$ cat config.mk
export PLATFORM = asap7
export DESIGN_NAME = ov_video_axis_bridge
export DESIGN_NICKNAME = d
export VERILOG_FILES = /design/src/rtl/ov_video_axis_bridge.sv
export SDC_FILE = /design/constraint.sdc
export NUM_CORES = 1
export LEC_CHECK = 0
export BUFFER_PORTS_ARGS = -buffer_cell BUFx4_ASAP7_75t_R
export CORE_MARGIN = 1.5
export CORE_UTILIZATION = 52
export CORNER = TC
export CTS_CLUSTER_DIAMETER = 40
export CTS_CLUSTER_SIZE = 10
export DETAILED_ROUTE_END_ITERATION = 10
export GPL_ROUTABILITY_DRIVEN = 0
export PLACE_DENSITY = 0.73
export SLEW_MARGIN = 10
export SYNTH_ARGS = -nofsm -noshare
export SYNTH_HDL_FRONTEND = slang
export SYNTH_SLANG_ARGS = --single-unit
$ cat constraint.sdc
# times in ps, capacitances in fF
create_clock -name CLK_i -period 360 [get_ports CLK_i]
set_clock_uncertainty 20 [all_clocks]
set_input_delay 18 -clock CLK_i [delete_from_list [all_inputs] [get_ports CLK_i]]
set_output_delay 18 -clock CLK_i [all_outputs]
set_load 0.5 [all_outputs]
$ cat src/rtl/ov_video_axis_bridge.sv
// Sensor vs/hs/de video to AXI4-Stream bridge (tuser=SOF, tlast=EOL).
// One-pixel hold stage for EOL look-ahead, FWFT FIFO for back-pressure.
module ov_video_axis_bridge #(
  parameter int DATA_W     = 24,
  parameter int H_ACTIVE   = 640,
  parameter int V_ACTIVE   = 480,
  parameter int FIFO_DEPTH = 16
) (
  input  logic              CLK_i,
  input  logic              rst_i,
  input  logic              vs_i,
  input  logic              hs_i,
  input  logic              de_i,
  input  logic [DATA_W-1:0] rgb_i,
  output logic [DATA_W-1:0] m_axis_tdata,
  output logic              m_axis_tvalid,
  input  logic              m_axis_tready,
  output logic              m_axis_tuser,
  output logic              m_axis_tlast,
  output logic              overflow_o,
  output logic              line_err_o,
  output logic [15:0]       frame_cnt_o
);

  localparam int AW = $clog2(FIFO_DEPTH);
  localparam logic [AW:0] DEPTH = (AW+1)'(FIFO_DEPTH);
  localparam logic [15:0] H16 = 16'(H_ACTIVE);
  localparam logic [15:0] V16 = 16'(V_ACTIVE);

  typedef enum logic [1:0] {
    WAIT_VS,
    ARMED,
    ACTIVE
  } state_t;

  state_t              state_q;
  logic                vs_q;
  logic                hold_vld_q;
  logic                hold_sof_q;
  logic [DATA_W-1:0]   hold_data_q;
  logic [DATA_W+1:0]   mem_q [FIFO_DEPTH];
  logic [AW-1:0]       wr_q;
  logic [AW-1:0]       rd_q;
  logic [AW:0]         cnt_q;
  logic [AW:0]         cnt_d;
  logic [15:0]         col_q;
  logic [15:0]         line_q;
  logic [15:0]         line_d;
  logic                ovf_q;
  logic                lerr_q;
  logic [15:0]         fcnt_q;

  logic vs_rise;
  logic pop;
  logic push_last;
  logic can_push;
  logic push;
  logic refuse;
  logic capture;
  logic [DATA_W+1:0] head;

  // hsync carries no information here; lines are framed by de_i
  logic unused_hs;
  assign unused_hs = hs_i;

  assign vs_rise   = vs_i & ~vs_q;
  assign m_axis_tvalid = (cnt_q != '0);
  assign pop       = m_axis_tvalid & m_axis_tready;
  assign push_last = ~de_i | vs_rise;
  assign can_push  = (cnt_q < DEPTH) | pop;
  assign push      = hold_vld_q & can_push;
  assign refuse    = hold_vld_q & ~can_push;
  assign capture   = de_i & ~vs_rise & ~refuse &
                     ((state_q == ARMED) | (state_q == ACTIVE));

  assign head         = mem_q[rd_q];
  assign m_axis_tdata = m_axis_tvalid ? head[DATA_W-1:0] : '0;
  assign m_axis_tlast = m_axis_tvalid & head[DATA_W];
  assign m_axis_tuser = m_axis_tvalid & head[DATA_W+1];

  assign overflow_o  = ovf_q;
  assign line_err_o  = lerr_q;
  assign frame_cnt_o = fcnt_q;

  always_comb begin
    cnt_d = cnt_q;
    if (push & ~pop) cnt_d = cnt_q + 1'b1;
    if (~push & pop) cnt_d = cnt_q - 1'b1;
    line_d = line_q + {15'd0, push & push_last};
  end

  always_ff @(posedge CLK_i) begin
    if (push) mem_q[wr_q] <= {hold_sof_q, push_last, hold_data_q};
  end

  always_ff @(posedge CLK_i) begin
    if (rst_i) begin
      state_q     <= WAIT_VS;
      vs_q        <= 1'b0;
      hold_vld_q  <= 1'b0;
      hold_sof_q  <= 1'b0;
      hold_data_q <= '0;
      wr_q        <= '0;
      rd_q        <= '0;
      cnt_q       <= '0;
      col_q       <= '0;
      line_q      <= '0;
      ovf_q       <= 1'b0;
      lerr_q      <= 1'b0;
      fcnt_q      <= '0;
    end else begin
      vs_q  <= vs_i;
      cnt_q <= cnt_d;
      if (push) wr_q <= wr_q + 1'b1;
      if (pop) rd_q <= rd_q + 1'b1;

      if (push) begin
        if (push_last) begin
          col_q  <= '0;
          line_q <= line_d;
          if (col_q + 16'd1 != H16) lerr_q <= 1'b1;
        end else begin
          col_q <= col_q + 16'd1;
        end
      end

      hold_vld_q <= capture;
      if (capture) begin
        hold_data_q <= rgb_i;
        hold_sof_q  <= (state_q == ARMED);
      end

      if (refuse) ovf_q <= 1'b1;

      unique case (state_q)
        WAIT_VS: if (vs_rise) state_q <= ARMED;
        ARMED:   if (capture) state_q <= ACTIVE;
        ACTIVE: begin
          if (refuse) begin
            state_q <= WAIT_VS;
          end else if (vs_rise) begin
            state_q <= ARMED;
            fcnt_q  <= fcnt_q + 16'd1;
            if (line_d != V16) lerr_q <= 1'b1;
          end
        end
        default: state_q <= WAIT_VS;
      endcase

      // frame boundary (or drop) restarts line bookkeeping
      if (vs_rise | refuse) begin
        col_q  <= '0;
        line_q <= '0;
      end
    end
  end

endmodule

# ---- Word-level counts from Yosys, hierarchy flattened
# Memories as Yosys holds them, arrays and structs flattened. A register that Yosys moved wholly into a read port is not among the register bits.
# Index checks and enable logic that the tools add are counted.
dict set report totals {
  mem_bits_rw 416
  register_bits 92
  n_memories 1
  elab_cells 75
  out_inout_bits 45
  in_bits 30
}
dict set report classes {
  n_addsub 7
  order_cmp 1
  mux 19
  n_eq_ne 5
  bitwise 23
  reduce_logical 6
}
# memory words width read_ports rd_clocked_by_memory_dff write_ports line_no
set memory_table {}
lappend memory_table {mem_q 16 26 1 1 1 41} ;# logic [DATA_W+1:0] mem_q [FIFO_DEPTH];
# op n
set ops {}
lappend ops {{adder 16 x 1 -> 16 bit, second input constant} 2}
lappend ops {{two-way mux 24 bit} 1}
lappend ops {{adder 16 x 1 -> 16 bit} 1}
lappend ops {{two-way mux 16 bit} 1}
lappend ops {{inequality test 16 x 10 -> 1 bit, second input constant} 1}
lappend ops {{inequality test 16 x 9 -> 1 bit, second input constant} 1}
lappend ops {{AND 1 bit} 12}
lappend ops {{two-way mux 5 bit} 2}
lappend ops {{two-way mux 1 bit} 9}
lappend ops {{adder 4 x 1 -> 4 bit, second input constant} 2}
lappend ops {{two-way mux 4 bit} 2}
lappend ops {{inverter 1 bit} 7}
lappend ops {{two-way mux 2 bit} 3}
lappend ops {{one-hot mux 2 bit (3 select lines)} 1}
lappend ops {{adder 5 x 1 -> 5 bit, second input constant} 1}
lappend ops {{< comparator 5 bit, second input constant} 1}
lappend ops {{nonzero test 5 bit} 1}
lappend ops {{subtractor 5 x 1 -> 5 bit, second input constant} 1}
lappend ops {{OR 1 bit} 4}
lappend ops {{AND reduction 3 bit} 1}
lappend ops {{equality test 2 x 1 -> 1 bit, second input constant} 1}
lappend ops {{equality test 2 bit, second input constant} 1}
lappend ops {{logical NOT 2 bit} 1}
lappend ops {{inequality test 2 bit, second input constant} 1}
lappend ops {{3 further kinds} 3}

# ---- Depth between registers and ports, before layout
# Gate-level depths: netlist of run 1.
dict set report logic_depth {
  ltp_word 11
  ltp_mapped 11
  mapped_depth_nobuf 10
}

# ---- Worst setup path before layout of run 1
# No wires, ideal clock.
dict set report synth_timing {
  kind {register to register}
  start {register cnt_q[4]}
  end {register cnt_q[2]}
  period_less_slack_ps 406.1
  t_required_ps 319.7
  path_stages_with_launch 12
  path_slack_ps -46.1
  arrival_ps 365.9
  n_path_buf 1
  setup_ps 20.3
  cell_sequence {DFFHQNx1 BUFx6f AND5x1 OR3x1 INVx1 FAx1 INVx1 FAx1 AND3x1 AO21x1 AO221x1 NOR2x1}
}
dict set report synth_via {
  elab_chain_len 7
}
# item line_no
set synth_lines {}
lappend synth_lines {{start, declared} 44} ;# logic [AW:0] cnt_q;
lappend synth_lines {{start signal, assigned} 113} ;# cnt_q <= cnt_d;
lappend synth_lines {{parallel branches: the longest is 7 deep, another holds < comparator 5 bit} --}
# Several ways; the timed one is not identified.
# A chain may end at the register's enable or synchronous reset.

==> key figures, run 1 <==
Floorplanning
  – Starting Density: 52.5%
  – Die height: 29.1 um
  – # rows: 96
  – CORE AREA: 676 um2
  – Chip width: 29.1 um
  – Die Outline Area: 848 um2
  – I/O pin cnt: 75

Pwr
  – Part of the total power dissipated in the clock network: 32.8%
  – Power Density: 13500 mW/mm2
  – Share of total power in sequential cells: 35.1%
  – Worst VDD drop: 5.69 mV
  – Total power after layout: 5.43 mW
  – Combinational share of power: 32.0%
  – Cell-internal power: 4.00 mW
  – Switching power as a share of total power: 26.3%
  – Leak pwr: 453 nW
  – Net switching power figure: 1.43 mW

Yosys
  – Number of synthesized register bits: 512
  – Synthesized area: 355 um2
  – Number of synthesis warnings: 1
  – Number of distinct library cells after synthesis: 31
  – Net count after synthesis: 2829
  – Average cell area after synthesis: 0.127 um2
  – Gate count of the mapped netlist: 2797
  – Register area share after synthesis: 42.1%

Timing
  – Worst-case headroom to the max-slew limit: 39.6%
  – Worst hold slack: 6.85 ps
  – Min cycle time layout: 438 ps
  – Number of slew-limit violations in the final report: 0
  – Unrepaired setup endpoints after global routing: yes
  – Final setup violating endpoints: 27
  – Final setup margin: -77.6 ps
  – Final hold violation count: 0
  – Crit share post-route: 122%
  – Fmax: 2290 MHz
  – Actual slew at the worst max-slew pin: 193 ps

Outcome
  – Failing checks: negative setup slack
  – Outcome: finished with violations

Setup path
  – Combined buffer and inverter count along the critical path: 2
  – Arrival time of the worst setup path: 400 ps
  – Highest cell delay on the worst timing path: 70 ps
  – Kind of start point of the critical path: register
  – Critical path data required time: 322 ps
  – Critical path endpoint category: output pin
  – Largest driver fanout on the critical path: 76
  – Cell Chain, Critical Path: BUFx12f -> OA211x2 -> OR3x1 -> AND3x1 -> OA21x2 -> BUFx6f
  – Delay-heaviest family, CP: compound AO/OA/AOI/OAI gates
  – Critical-path cell with the highest stage delay: DFFHQNx2_ASAP7_75t_R
  – Setup CP Type: register to output pin

Global routing
  – Overall fraction of global-route tracks in use: 10.7%
  – Remaining global-route overflow: 0
  – First-pass GRT wire length: 12000 um
  – M2 Use GR: 25.4%
  – Maximum number of pins on one net before global-route repair: 77
  – Global-route M4 utilization: 2.14%
  – GRT Max-Usage Layer: M2
  – Via count of the first global-routing pass: 22700
  – Global Route M3 Usage: 22.7%

Clock tree
  – Number of sinks on the clock net: 512
  – Clock latency on the worst-skew pair: 104 ps
  – Clock Tree Root: BUFx8_ASAP7_75t_R
  – Clock buffers created by TritonCTS: 57
  – H-tree levels: 2
  – Clock transition at the register clock pins on the worst setup and hold paths after CTS: 12 ps
  – CTS tree: done
  – Longest Clk Path Bufs: 3

Route
  – Post-DRT Antenna Nets: 0
  – Sum of routed wire length over all layers: 7800 um
  – Number of design rule violations left after detail routing: 0
  – Routed length per placed instance: 2.43 um
  – Total via count after detailed routing: 25000
  – Detail-routed via count per cell: 7.77
  – DRT iter0 DRCs: 496
  – Total iterations of the first detailed-routing run: 5

Final layout
  – Non-Filler Instances: 3215
  – Proportion of layout cells with a drive suffix above 1: 39.2%
  – Signed area change from the synthesized netlist to the final layout: 13.3%
  – Number of antenna diodes: 0
  – Nets@finish: 2991
  – Most used cells in the layout excluding fill and tap cells: 509 x DFFHQNx1_ASAP7_75t_R, 469 x NAND2x1_ASAP7_75t_R, 275 x OA21x2_ASAP7_75t_R
  – Most common cell after layout, fill and taps aside: DFFHQNx1_ASAP7_75t_R

Worst hold path
  – Worst min path class: input pin to register

Job
  – Number of maximum-capacitance violations: 0

Placement
  – Count of port buffers added during placement: 73
  – Pre-CTS setup slack: -40.8 ps
  – Post-DP HPWL: 4790 um
  – Placed insts: 2983
[synth_stat cells]
cell	number	area (um2)
DFFHQNx1_ASAP7_75t_R	512	149
NAND2x1_ASAP7_75t_R	474	41.5
OA21x2_ASAP7_75t_R	275	28.1
INVx1_ASAP7_75t_R	263	11.5
BUFx2_ASAP7_75t_R	252	18.4
OA211x2_ASAP7_75t_R	237	27.6
AOI21x1_ASAP7_75t_R	198	23.1
AND2x2_ASAP7_75t_R	169	14.8
AND3x1_ASAP7_75t_R	146	12.8
OR3x1_ASAP7_75t_R	130	11.4
NOR2x1_ASAP7_75t_R	23	2.01
OR4x1_ASAP7_75t_R	17	1.74
XNOR2x2_ASAP7_75t_R	15	2.41
OAI21x1_ASAP7_75t_R	14	1.63
OR2x2_ASAP7_75t_R	13	1.14
AND4x1_ASAP7_75t_R	11	1.12
AO21x1_ASAP7_75t_R	11	0.962
OR5x1_ASAP7_75t_R	9	1.05
XOR2x2_ASAP7_75t_R	8	1.28
AND5x1_ASAP7_75t_R	4	0.467
AO221x1_ASAP7_75t_R	4	0.583
FAx1_ASAP7_75t_R	2	0.408
OA31x2_ASAP7_75t_R	2	0.437
AND3x2_ASAP7_75t_R	1	0.102
AO32x1_ASAP7_75t_R	1	0.117
AOI211x1_ASAP7_75t_R	1	0.175
BUFx6f_ASAP7_75t_R	1	0.146
NOR3x1_ASAP7_75t_R	1	0.160
NOR3x2_ASAP7_75t_R	1	0.292
OA22x2_ASAP7_75t_R	1	0.146
OAI22x1_ASAP7_75t_R	1	0.146
[layer usage]
| layer | up-vias | routed length, um |
|---|---|---|
| M3 | 1435 | 3910 |
| M2 | 13800 | 2970 |
| M4 | 136 | 796 |
| M1 | 9578 | - |
| M6 | 0 | 0 |
| M5 | 0 | 120 |
| M7 | - | 0 |
[kinds of logic after synthesis]
| kind of cell | share of synthesized area, % |
|---|---|
| and+or+nand+nor | 24.9 |
| buffers and inverters | 8.46 |
| AOI/OAI and AO/OA | 23.4 |
| DFF | 42.1 |
| adders and majority gates | 0.115 |
| xor gates and xnor gates | 1.04 |
[tightest hold or removal path, delay by kind of cell]
kind	cells	cell delay [ps]
AO/OA/AOI/OAI	1	24
buffers and inverters	5	84
[state kept, by name (all words and copies together), names as in the netlist, named ones only]
signal       cells
mem_q          416
hold_data_q     24
col_q           16
frame_cnt_o     16
line_q          16
cnt_q            5
rd_q             4
wr_q             4
state_q          2
hold_sof_q       1
hold_vld_q       1
line_err_o       1
overflow_o       1
vs_q             1
[power by group through the flow]
stage	Sequential (mW)	Clock (mW)	Combinational, mW
after floorplan	1.92	0	1.21
after global placement	1.95	0	1.51
after detailed placement	1.95	0	1.52
after CTS	1.91	1.79	1.68
after global routing	1.91	1.85	1.81
final	1.91	1.78	1.74
[area by class of cell]
type / count / area (um2)
Clock inverter: 2 / 0.467
Tap cell: 241 / 7.03
Sequential cell: 512 / 149
Fill cell: 3309 / 274
Clock buffer: 72 / 19.1
Inverter: 263 / 11.6
Multi-Input combinational cell: 1769 / 176
Timing Repair Buffer: 356 / 38.5
[metrics by stage]
stage / utilization, % / TNS, ps / instance area [um2]
global placement: 53.9 / -37.4 / 364
detailed placement: 53.9 / -63.7 / 364
finish: 59.5 / -1892 / 402
floorplan: - / -36.4 / 355
global route: 59.5 / -2189 / 402
CTS: 59.2 / -1893 / 400
[path summary, 6_finish.rpt]
| path | start | end | slack [ps] | cells past startpoint |
|---|---|---|---|---|
| worst max-delay path | register | m_axis_tdata[21] | -78 | 6 |
| worst min-delay path | rgb_i[3] | hold_data_q[3] | 7 | 6 |
| worst max register to register | cnt_q[4] | cnt_q[2] | -17 | 11 |
| worst min register to register | mem_q[8][13] | mem_q[8][13] | 35 | 1 |
[what timing repair did]
action                                 CTS  global route
setup endpoints to repair               33           141
pin swaps                               13            24
cloned                                  14             4
gates resized for setup                 94            33
setup buffers                            7             3
hold buffers                           130             0
endpoints found under the hold margin   80             0
Power figures use the tool's default switching activity.
==> inputs of run 2 (changes only) <==
- SKIP_LAST_GASP: not set -> 1
==> run 2 against run 1 <==
Effect of this change:
- the flow still finishes with violations (negative setup slack)
- first-iteration DRC count is 9.9% higher
- sequential cell count stayed put
- register-to-register slack hardly changed
- power is 0.40% lower
- critical path type unchanged
- critical endpoint is now m_axis_tdata[22]
- largest cell class unchanged
- highest routed layer is now M6
==> key figures, run 2 (same netlist as run 1, synthesis figures left out) <==
Route
  – DRT iter0 DRCs: 545 (was 496)
  – Number of design rule violations left after detail routing: 0 (unchanged)
  – Post-route M2 wirelength: 2970 um (about the same)
  – Sum of routed wire length over all layers: 7800 um (about the same)
  – Detail-routed via count per cell: 7.74 (was 7.77)
  – Total via count after detailed routing: 24900 (was 25000)
  – Total iterations of the first detailed-routing run: 4 (was 5)
  – Wire length on M3: 3910 um (about the same)
  – Routed length per placed instance: 2.43 um (about the same)
  – Post-DRT Antenna Nets: 0 (unchanged)
  – Sum of M4 wire segment lengths after detailed routing: 788 um (was 796 um)

Worst hold path
  – Worst min path class: input pin to register (unchanged)

Setup path
  – Setup CP Type: register to output pin (unchanged)
  – Highest cell delay on the worst timing path: 71 ps (was 70 ps)
  – Cell Chain, Critical Path: BUFx12f -> OA211x2 -> OR3x1 -> AND3x1 -> OA21x2 -> BUFx4 (was BUFx12f -> OA211x2 -> OR3x1 -> AND3x1 -> OA21x2 -> BUFx6f)
  – Delay-heaviest family, CP: compound AO/OA/AOI/OAI gates (unchanged)
  – Combined buffer and inverter count along the critical path: 2 (unchanged)
  – Kind of start point of the critical path: register (unchanged)
  – Critical-path cell with the highest stage delay: DFFHQNx2_ASAP7_75t_R (unchanged)
  – Largest driver fanout on the critical path: 76 (unchanged)
  – Arrival time of the worst setup path: 404 ps (was 400 ps)
  – Critical path endpoint category: output pin (unchanged)
  – Critical path data required time: 322 ps (about the same)

Floorplanning
  – Die height: 29.1 um (unchanged)
  – I/O pin cnt: 75 (unchanged)
  – # rows: 96 (unchanged)
  – Chip width: 29.1 um (unchanged)
  – Die Outline Area: 848 um2 (unchanged)
  – CORE AREA: 676 um2 (unchanged)
  – Starting Density: 52.5% (unchanged)

Timing
  – Final hold violation count: 0 (unchanged)
  – Unrepaired setup endpoints after global routing: yes (unchanged)
  – Final setup violating endpoints: 27 (unchanged)
  – Accumulated negative setup slack: -1953 ps (was -1892 ps)
  – Worst-case headroom to the max-slew limit: 39.2% (was 39.6%)
  – Worst hold slack: 6.53 ps (was 6.85 ps)
  – Fmax: 2260 MHz (was 2290 MHz)
  – Final setup margin: -81.9 ps (was -77.6 ps)
  – Crit share post-route: 123% (was 122%)
  – Number of slew-limit violations in the final report: 0 (unchanged)
  – Min cycle time layout: 442 ps (was 438 ps)
  – Actual slew at the worst max-slew pin: 195 ps (was 193 ps)

Final layout
  – Nets@finish: 2990 (was 2991)
  – Non-Filler Instances: 3214 (was 3215)
  – Most used cells in the layout excluding fill and tap cells: 509 x DFFHQNx1_ASAP7_75t_R, 469 x NAND2x1_ASAP7_75t_R, 275 x OA21x2_ASAP7_75t_R (unchanged)
  – Max FFs per register: 416 (unchanged)
  – Most common cell after layout, fill and taps aside: DFFHQNx1_ASAP7_75t_R (unchanged)
  – Proportion of layout cells with a drive suffix above 1: 39.2% (about the same)
  – Top register by number of flip-flops: mem_q (unchanged)
  – Number of antenna diodes: 0 (unchanged)
  – Largest regs: mem_q x416, hold_data_q x24 (unchanged)
  – Fin util: 59.4% (was 59.5%)
  – Number of fillers in the final layout: 3310 (was 3309)
  – Signed area change from the synthesized netlist to the final layout: 13.2% (was 13.3%)

Clock tree
  – Clock buffers created by TritonCTS: 57 (unchanged)
  – H-tree levels: 2 (unchanged)
  – Longest Clk Path Bufs: 3 (unchanged)
  – CTS tree: done (unchanged)
  – Number of sinks on the clock net: 512 (unchanged)
  – Clock latency on the worst-skew pair: 103 ps (was 104 ps)
  – Clock Tree Root: BUFx8_ASAP7_75t_R (unchanged)
  – Clock transition at the register clock pins on the worst setup and hold paths after CTS: 12 ps (about the same)

Global routing
  – Maximum number of pins on one net before global-route repair: 77 (unchanged)
  – Overall fraction of global-route tracks in use: 10.7% (unchanged)
  – Remaining global-route overflow: 0 (unchanged)
  – Via count of the first global-routing pass: 22700 (about the same)
  – First-pass GRT wire length: 12000 um (unchanged)

Outcome
  – Outcome: finished with violations (unchanged)
  – Failing checks: negative setup slack (unchanged)

Pwr
  – Power Density: 13500 mW/mm2 (about the same)
  – Worst VDD drop: 5.68 mV (was 5.69 mV)
  – Leak pwr: 452 nW (was 453 nW)
  – Total power after layout: 5.41 mW (was 5.43 mW)

Placement
  – Placed insts: 2983 (unchanged)
  – Count of port buffers added during placement: 73 (unchanged)
  – Post-DP HPWL: 4790 um (unchanged)

Job
  – Number of maximum-capacitance violations: 0 (unchanged)
run 2: cell count changes in the layout (fill, tap and decap cells not counted):
cell | previous run | this run
BUFx4f_ASAP7_75t_R | 5 | 4
BUFx12f_ASAP7_75t_R | 25 | 26
BUFx6f_ASAP7_75t_R | 45 | 42
BUFx3_ASAP7_75t_R | 84 | 82
BUFx16f_ASAP7_75t_R | 58 | 57
BUFx10_ASAP7_75t_R | 3 | 2
BUFx4_ASAP7_75t_R | 60 | 66
run 2: per-layer routing:
metal	track usage [%]	share of wire [%]
M5	1.33	1.6
M7	0	0
M3	22.7	50
M6	0	0.051
M4	2.14	10
M2	25.4	38
run 2: cell type report:
| cell class | count | area, um2 | area share, % |
|---|---|---|---|
| multi-input cells | 1769 | 176 | 43.8 |
| repair buffers | 355 | 38.2 | 9.50 |
| well taps | 241 | 7.03 | 1.75 |
| clock buffers | 72 | 19.1 | 4.76 |
| inverters | 263 | 11.6 | 2.88 |
| flip-flops and latches | 512 | 149 | 37.2 |
| clock inverters | 2 | 0.467 | 0.116 |
run 2: final timing paths:
path | startpoint | end | slack [ps] | cells past startpoint
max | register | m_axis_tdata[22] | -82 | 6
min | rgb_i[3] | hold_data_q[3] | 7 | 6
max reg2reg | cnt_q[3] | cnt_q[2] | -16 | 11
min reg2reg | mem_q[8][13] | mem_q[8][13] | 35 | 1
run 2: metrics by stage:
stage | setup WS (ps) | cell area, um2
floorplan | -34.5 | 355
global placement | -28.7 | 364
CTS | -77.1 | 400
finish | -81.9 | 402
detailed placement | -40.8 | 364
global route | -89.3 | 402
run 2: power breakdown:
part	switching, mW	internal, mW
Combinational	0.658	1.06
Clock	0.676	1.11
Sequential	0.0893	1.82
run 2: worst reg2reg max path: cells and delay by family, from the launching register on:
| family | cells | stage delay [ps] |
|---|---|---|
| AND/OR/NAND/NOR | 4 | 96 |
| adder cells (fa/ha/maj) | 2 | 74 |
| buffers and inverters | 3 | 63 |
| flip-flops | 1 | 56 |
| AO/OA/AOI/OAI | 2 | 52 |
run 2: repair_timing:
| action | in CTS | in global routing |
|---|---|---|
| hold buffers | 130 | 0 |
| setup buffers | 7 | 3 |
| cloned | 14 | 3 |
| setup endpoints to repair | 33 | 141 |
| endpoints found under the hold margin | 80 | 0 |
| pin swaps | 8 | 40 |
| resized for setup | 83 | 35 |
==> inputs of run 3 (changes only) <==
- ABC_AREA: not set -> 1
==> run 3 against run 2 <==
Effect of this change:
- largest cell class unchanged
- hold slack improved by 3.0 ps
- critical path type unchanged
- core utilization rose by 0.22 points
- final area fell by 5.2%
- critical path depth rose by 3
- count of clock-buffer cells in the layout fell by 5
- the flow still finishes with violations (negative setup slack)
- sequential power fell by 2%
- register-to-register slack improved by 10 ps
==> key figures, run 3 <==
Yosys
  – Fraction of the mapped netlist area in adder cells: 0.121% (was 0.115%)
  – Share of Yosys cell area claimed by the top area cell type: 44.3% (was 42.1%)
  – XOR/XNOR share of the synthesized area: 0.766% (was 1.04%)
  – Number of synthesized register bits: 512 (unchanged)
  – Number of synthesis warnings: 1 (unchanged)
  – Ys flop type: DFFHQNx1_ASAP7_75t_R (unchanged)
  – Top cells by area, synth: DFFHQNx1_ASAP7_75t_R 44%, AO21x1_ASAP7_75t_R 25%, NOR2x1_ASAP7_75t_R 12%, BUFx2_ASAP7_75t_R 4.2%, OA21x2_ASAP7_75t_R 2.6% (was DFFHQNx1_ASAP7_75t_R 42%, NAND2x1_ASAP7_75t_R 12%, OA21x2_ASAP7_75t_R 7.9%, OA211x2_ASAP7_75t_R 7.8%, AOI21x1_ASAP7_75t_R 6.5%)
  – Register area share after synthesis: 44.3% (was 42.1%)
  – Most numerous cell in the Yosys netlist: AO21x1_ASAP7_75t_R (was DFFHQNx1_ASAP7_75t_R)
  – Largest family of logic cells by synthesized area: compound AO/OA/AOI/OAI gates (was simple AND/OR/NAND/NOR gates)
  – Average cell area after synthesis: 0.127 um2 (about the same)
  – Net count after synthesis: 2691 (was 2829)
  – Top cell types by occurrence after synthesis: 978 x AO21x1_ASAP7_75t_R, 512 x DFFHQNx1_ASAP7_75t_R, 457 x NOR2x1_ASAP7_75t_R (was 512 x DFFHQNx1_ASAP7_75t_R, 474 x NAND2x1_ASAP7_75t_R, 275 x OA21x2_ASAP7_75t_R)
  – Fraction of the mapped netlist area in simple logic gates: 17.5% (was 24.9%)
  – Synth area leader: DFFHQNx1_ASAP7_75t_R (unchanged)
  – Synthesized area: 337 um2 (was 355 um2)
  – Compound-cell area share of the yosys netlist: 30.8% (was 23.4%)
  – Share of synthesized flip-flops with an asynchronous set or reset: 0% (unchanged)
  – Number of distinct library cells after synthesis: 34 (was 31)
  – Gate count of the mapped netlist: 2659 (was 2797)

Setup path
  – Cell Chain, Critical Path: INVx5 -> BUFx12f -> BUFx16f -> AO21x1 -> AO21x1 -> AO21x1 -> AO21x1 -> AOI21x1 -> BUFx4 (was BUFx12f -> OA211x2 -> OR3x1 -> AND3x1 -> OA21x2 -> BUFx4)
  – Critical-path cell with the highest stage delay: DFFHQNx3_ASAP7_75t_R (was DFFHQNx2_ASAP7_75t_R)
  – Kind of start point of the critical path: register (unchanged)
  – Critical path data required time: 322 ps (about the same)
  – Highest cell delay on the worst timing path: 76 ps (was 71 ps)
  – Setup CP Type: register to output pin (unchanged)
  – Origin of the critical flop-to-flop path: cnt_q[4] (was cnt_q[3])
  – Arrival time of the worst setup path: 389 ps (was 404 ps)
  – Critical path endpoint category: output pin (unchanged)
  – Largest driver fanout on the critical path: 12 (was 76)
  – Most frequent cell on the critical path: AO21x1_ASAP7_75t_R

Final layout
  – Largest regs: mem_q x416, hold_data_q x24 (unchanged)
  – Signed area change from the synthesized netlist to the final layout: 13.1% (was 13.2%)
  – Top register by number of flip-flops: mem_q (unchanged)
  – Nets@finish: 2834 (was 2990)
  – Number of fillers in the final layout: 3122 (was 3310)
  – Combined area of the multi-input logic cells: 166 um2 (was 176 um2)
  – Most common cell after layout, fill and taps aside: AO21x1_ASAP7_75t_R (was DFFHQNx1_ASAP7_75t_R)
  – Number of antenna diodes: 0 (unchanged)
  – Max FFs per register: 416 (unchanged)
  – Reg area: 149 um2 (about the same)
  – Proportion of layout cells with a drive suffix above 1: 19.5% (was 39.2%)
  – Non-Filler Instances: 3046 (was 3214)
  – Most used cells in the layout excluding fill and tap cells: 978 x AO21x1_ASAP7_75t_R, 509 x DFFHQNx1_ASAP7_75t_R, 457 x NOR2x1_ASAP7_75t_R (was 509 x DFFHQNx1_ASAP7_75t_R, 469 x NAND2x1_ASAP7_75t_R, 275 x OA21x2_ASAP7_75t_R)

Clock tree
  – Clock Tree Root: BUFx8_ASAP7_75t_R (unchanged)
  – CTS tree: done (unchanged)
  – H-tree levels: 2 (unchanged)
  – Longest Clk Path Bufs: 3 (unchanged)
  – Clock transition at the register clock pins on the worst setup and hold paths after CTS: 12 ps (about the same)
  – Clock buffers created by TritonCTS: 57 (unchanged)
  – Number of sinks on the clock net: 512 (unchanged)
  – Clock latency on the worst-skew pair: 103 ps (about the same)

Timing
  – Min cycle time layout: 427 ps (was 442 ps)
  – Final setup violating endpoints: 36 (was 27)
  – Number of slew-limit violations in the final report: 0 (unchanged)
  – Crit share post-route: 119% (was 123%)
  – Unrepaired setup endpoints after global routing: yes (unchanged)
  – Final setup margin: -66.6 ps (was -81.9 ps)
  – Worst hold slack: 9.51 ps (was 6.53 ps)
  – Actual slew at the worst max-slew pin: 142 ps (was 195 ps)
  – Final hold violation count: 0 (unchanged)
  – Fmax: 2340 MHz (was 2260 MHz)
  – Worst-case headroom to the max-slew limit: 55.6% (was 39.2%)

Floorplanning
  – # rows: 93 (was 96)
  – Chip width: 28.5 um (was 29.1 um)
  – Die Outline Area: 810 um2 (was 848 um2)
  – Starting Density: 52.8% (was 52.5%)
  – I/O pin cnt: 75 (unchanged)
  – CORE AREA: 639 um2 (was 676 um2)
  – Die height: 28.5 um (was 29.1 um)

Route
  – Post-DRT Antenna Nets: 0 (unchanged)
  – DRT iter0 DRCs: 500 (was 545)
  – Number of design rule violations left after detail routing: 0 (unchanged)
  – Sum of routed wire length over all layers: 7580 um (was 7800 um)
  – Routed length per placed instance: 2.49 um (was 2.43 um)
  – Total via count after detailed routing: 23900 (was 24900)
  – Detail-routed via count per cell: 7.84 (was 7.74)
  – Total iterations of the first detailed-routing run: 4 (unchanged)

Global routing
  – Overall fraction of global-route tracks in use: 11.0% (was 10.7%)
  – Via count of the first global-routing pass: 21900 (was 22700)
  – First-pass GRT wire length: 11600 um (was 12000 um)
  – Maximum number of pins on one net before global-route repair: 75 (was 77)
  – Remaining global-route overflow: 0 (unchanged)

Pwr
  – Power Density: 14100 mW/mm2 (was 13500 mW/mm2)
  – Worst VDD drop: 6.11 mV (was 5.68 mV)
  – Leak pwr: 393 nW (was 452 nW)

Job
  – Number of maximum-capacitance violations: 0 (unchanged)

Outcome
  – Outcome: finished with violations (unchanged)
  – Failing checks: negative setup slack (unchanged)

Placement
  – Post-DP HPWL: 4210 um (was 4790 um)
  – Placed insts: 2828 (was 2983)
  – Count of port buffers added during placement: 73 (unchanged)

Worst hold path
  – Source of the worst hold timing path: rgb_i[1] (was rgb_i[3])
  – Worst min path class: input pin to register (unchanged)
## run 3: worst paths after layout
check	to	slack [ps]	cells after the start
setup / recovery	m_axis_tdata[17]	-67	9
setup reg to reg	hold_data_q[23]	-6	11
hold reg to reg	mem_q[15][5]	45	2
hold / removal	hold_data_q[1]	10	7
## run 3: stage by stage
stage	TNS [ps]	utilization (%)	setup slack [ps]	area, um2	power (mW)
2_1_floorplan	-20.0	-	-20.0	337	3.03
3_3_place_gp	0	54.1	4.41	346	3.35
3_5_place_dp	0	54.1	1.47	346	3.36
4_1_cts	-1617	59.2	-67.7	378	5.30
5_1_grt	-2077	59.7	-78.7	381	5.51
6_report	-1633	59.7	-66.6	381	5.38
## run 3: cells by family after synthesis
group / count (synthesis)
simple gates: 645
fa+ha+maj: 2
buf+inv: 341
compound gates: 1143
flops: 512
xor+xnor: 16
## run 3: repair_timing
item / 4_1_cts / 5_1_grt
setup buffers: 7 / 4
setup endpoints to repair: 26 / 77
endpoints found under the hold margin: 92 / 0
resized for setup: 63 / 37
cloned: 13 / 10
hold buffers: 114 / 0
pin swaps: 7 / 51
## run 3: metal layers
metal  track usage (%)  vias to the layer above  part of all wire [%]  wire, um
M7                   0                        -                     0         0
M6                   0                        0                     0         0
M5                1.63                        2                   2.0       155
M4                2.51                      166                    13       955
M3                22.9                     1527                    49      3720
M2                26.2                    13000                    36      2750
M1                   -                     9162                     -         -
## run 3: power by group
group | total (mW) | switching [mW] | internal (mW) | leakage (nW)
sequential | 1.87 | 0.0487 | 1.82 | 110
clock | 1.74 | 0.674 | 1.06 | 29.0
combinational | 1.77 | 0.835 | 0.938 | 254
## run 3: area by class of cell
type	instances	area share, %
Clock inverter	3	0.161
Timing Repair Buffer	309	9.18
Sequential cell	512	39.2
Inverter	116	1.39
Multi-Input combinational cell	1806	43.5
Tap cell	233	1.78
Clock buffer	67	4.80
## run 3: worst max-delay path, delay by kind of cell (launching register included)
| kind | cells | cell delay, ps |
|---|---|---|
| AO/OA/AOI/OAI | 5 | 104 |
| buffers and inverters | 4 | 96 |
| flip-flops | 1 | 76 |
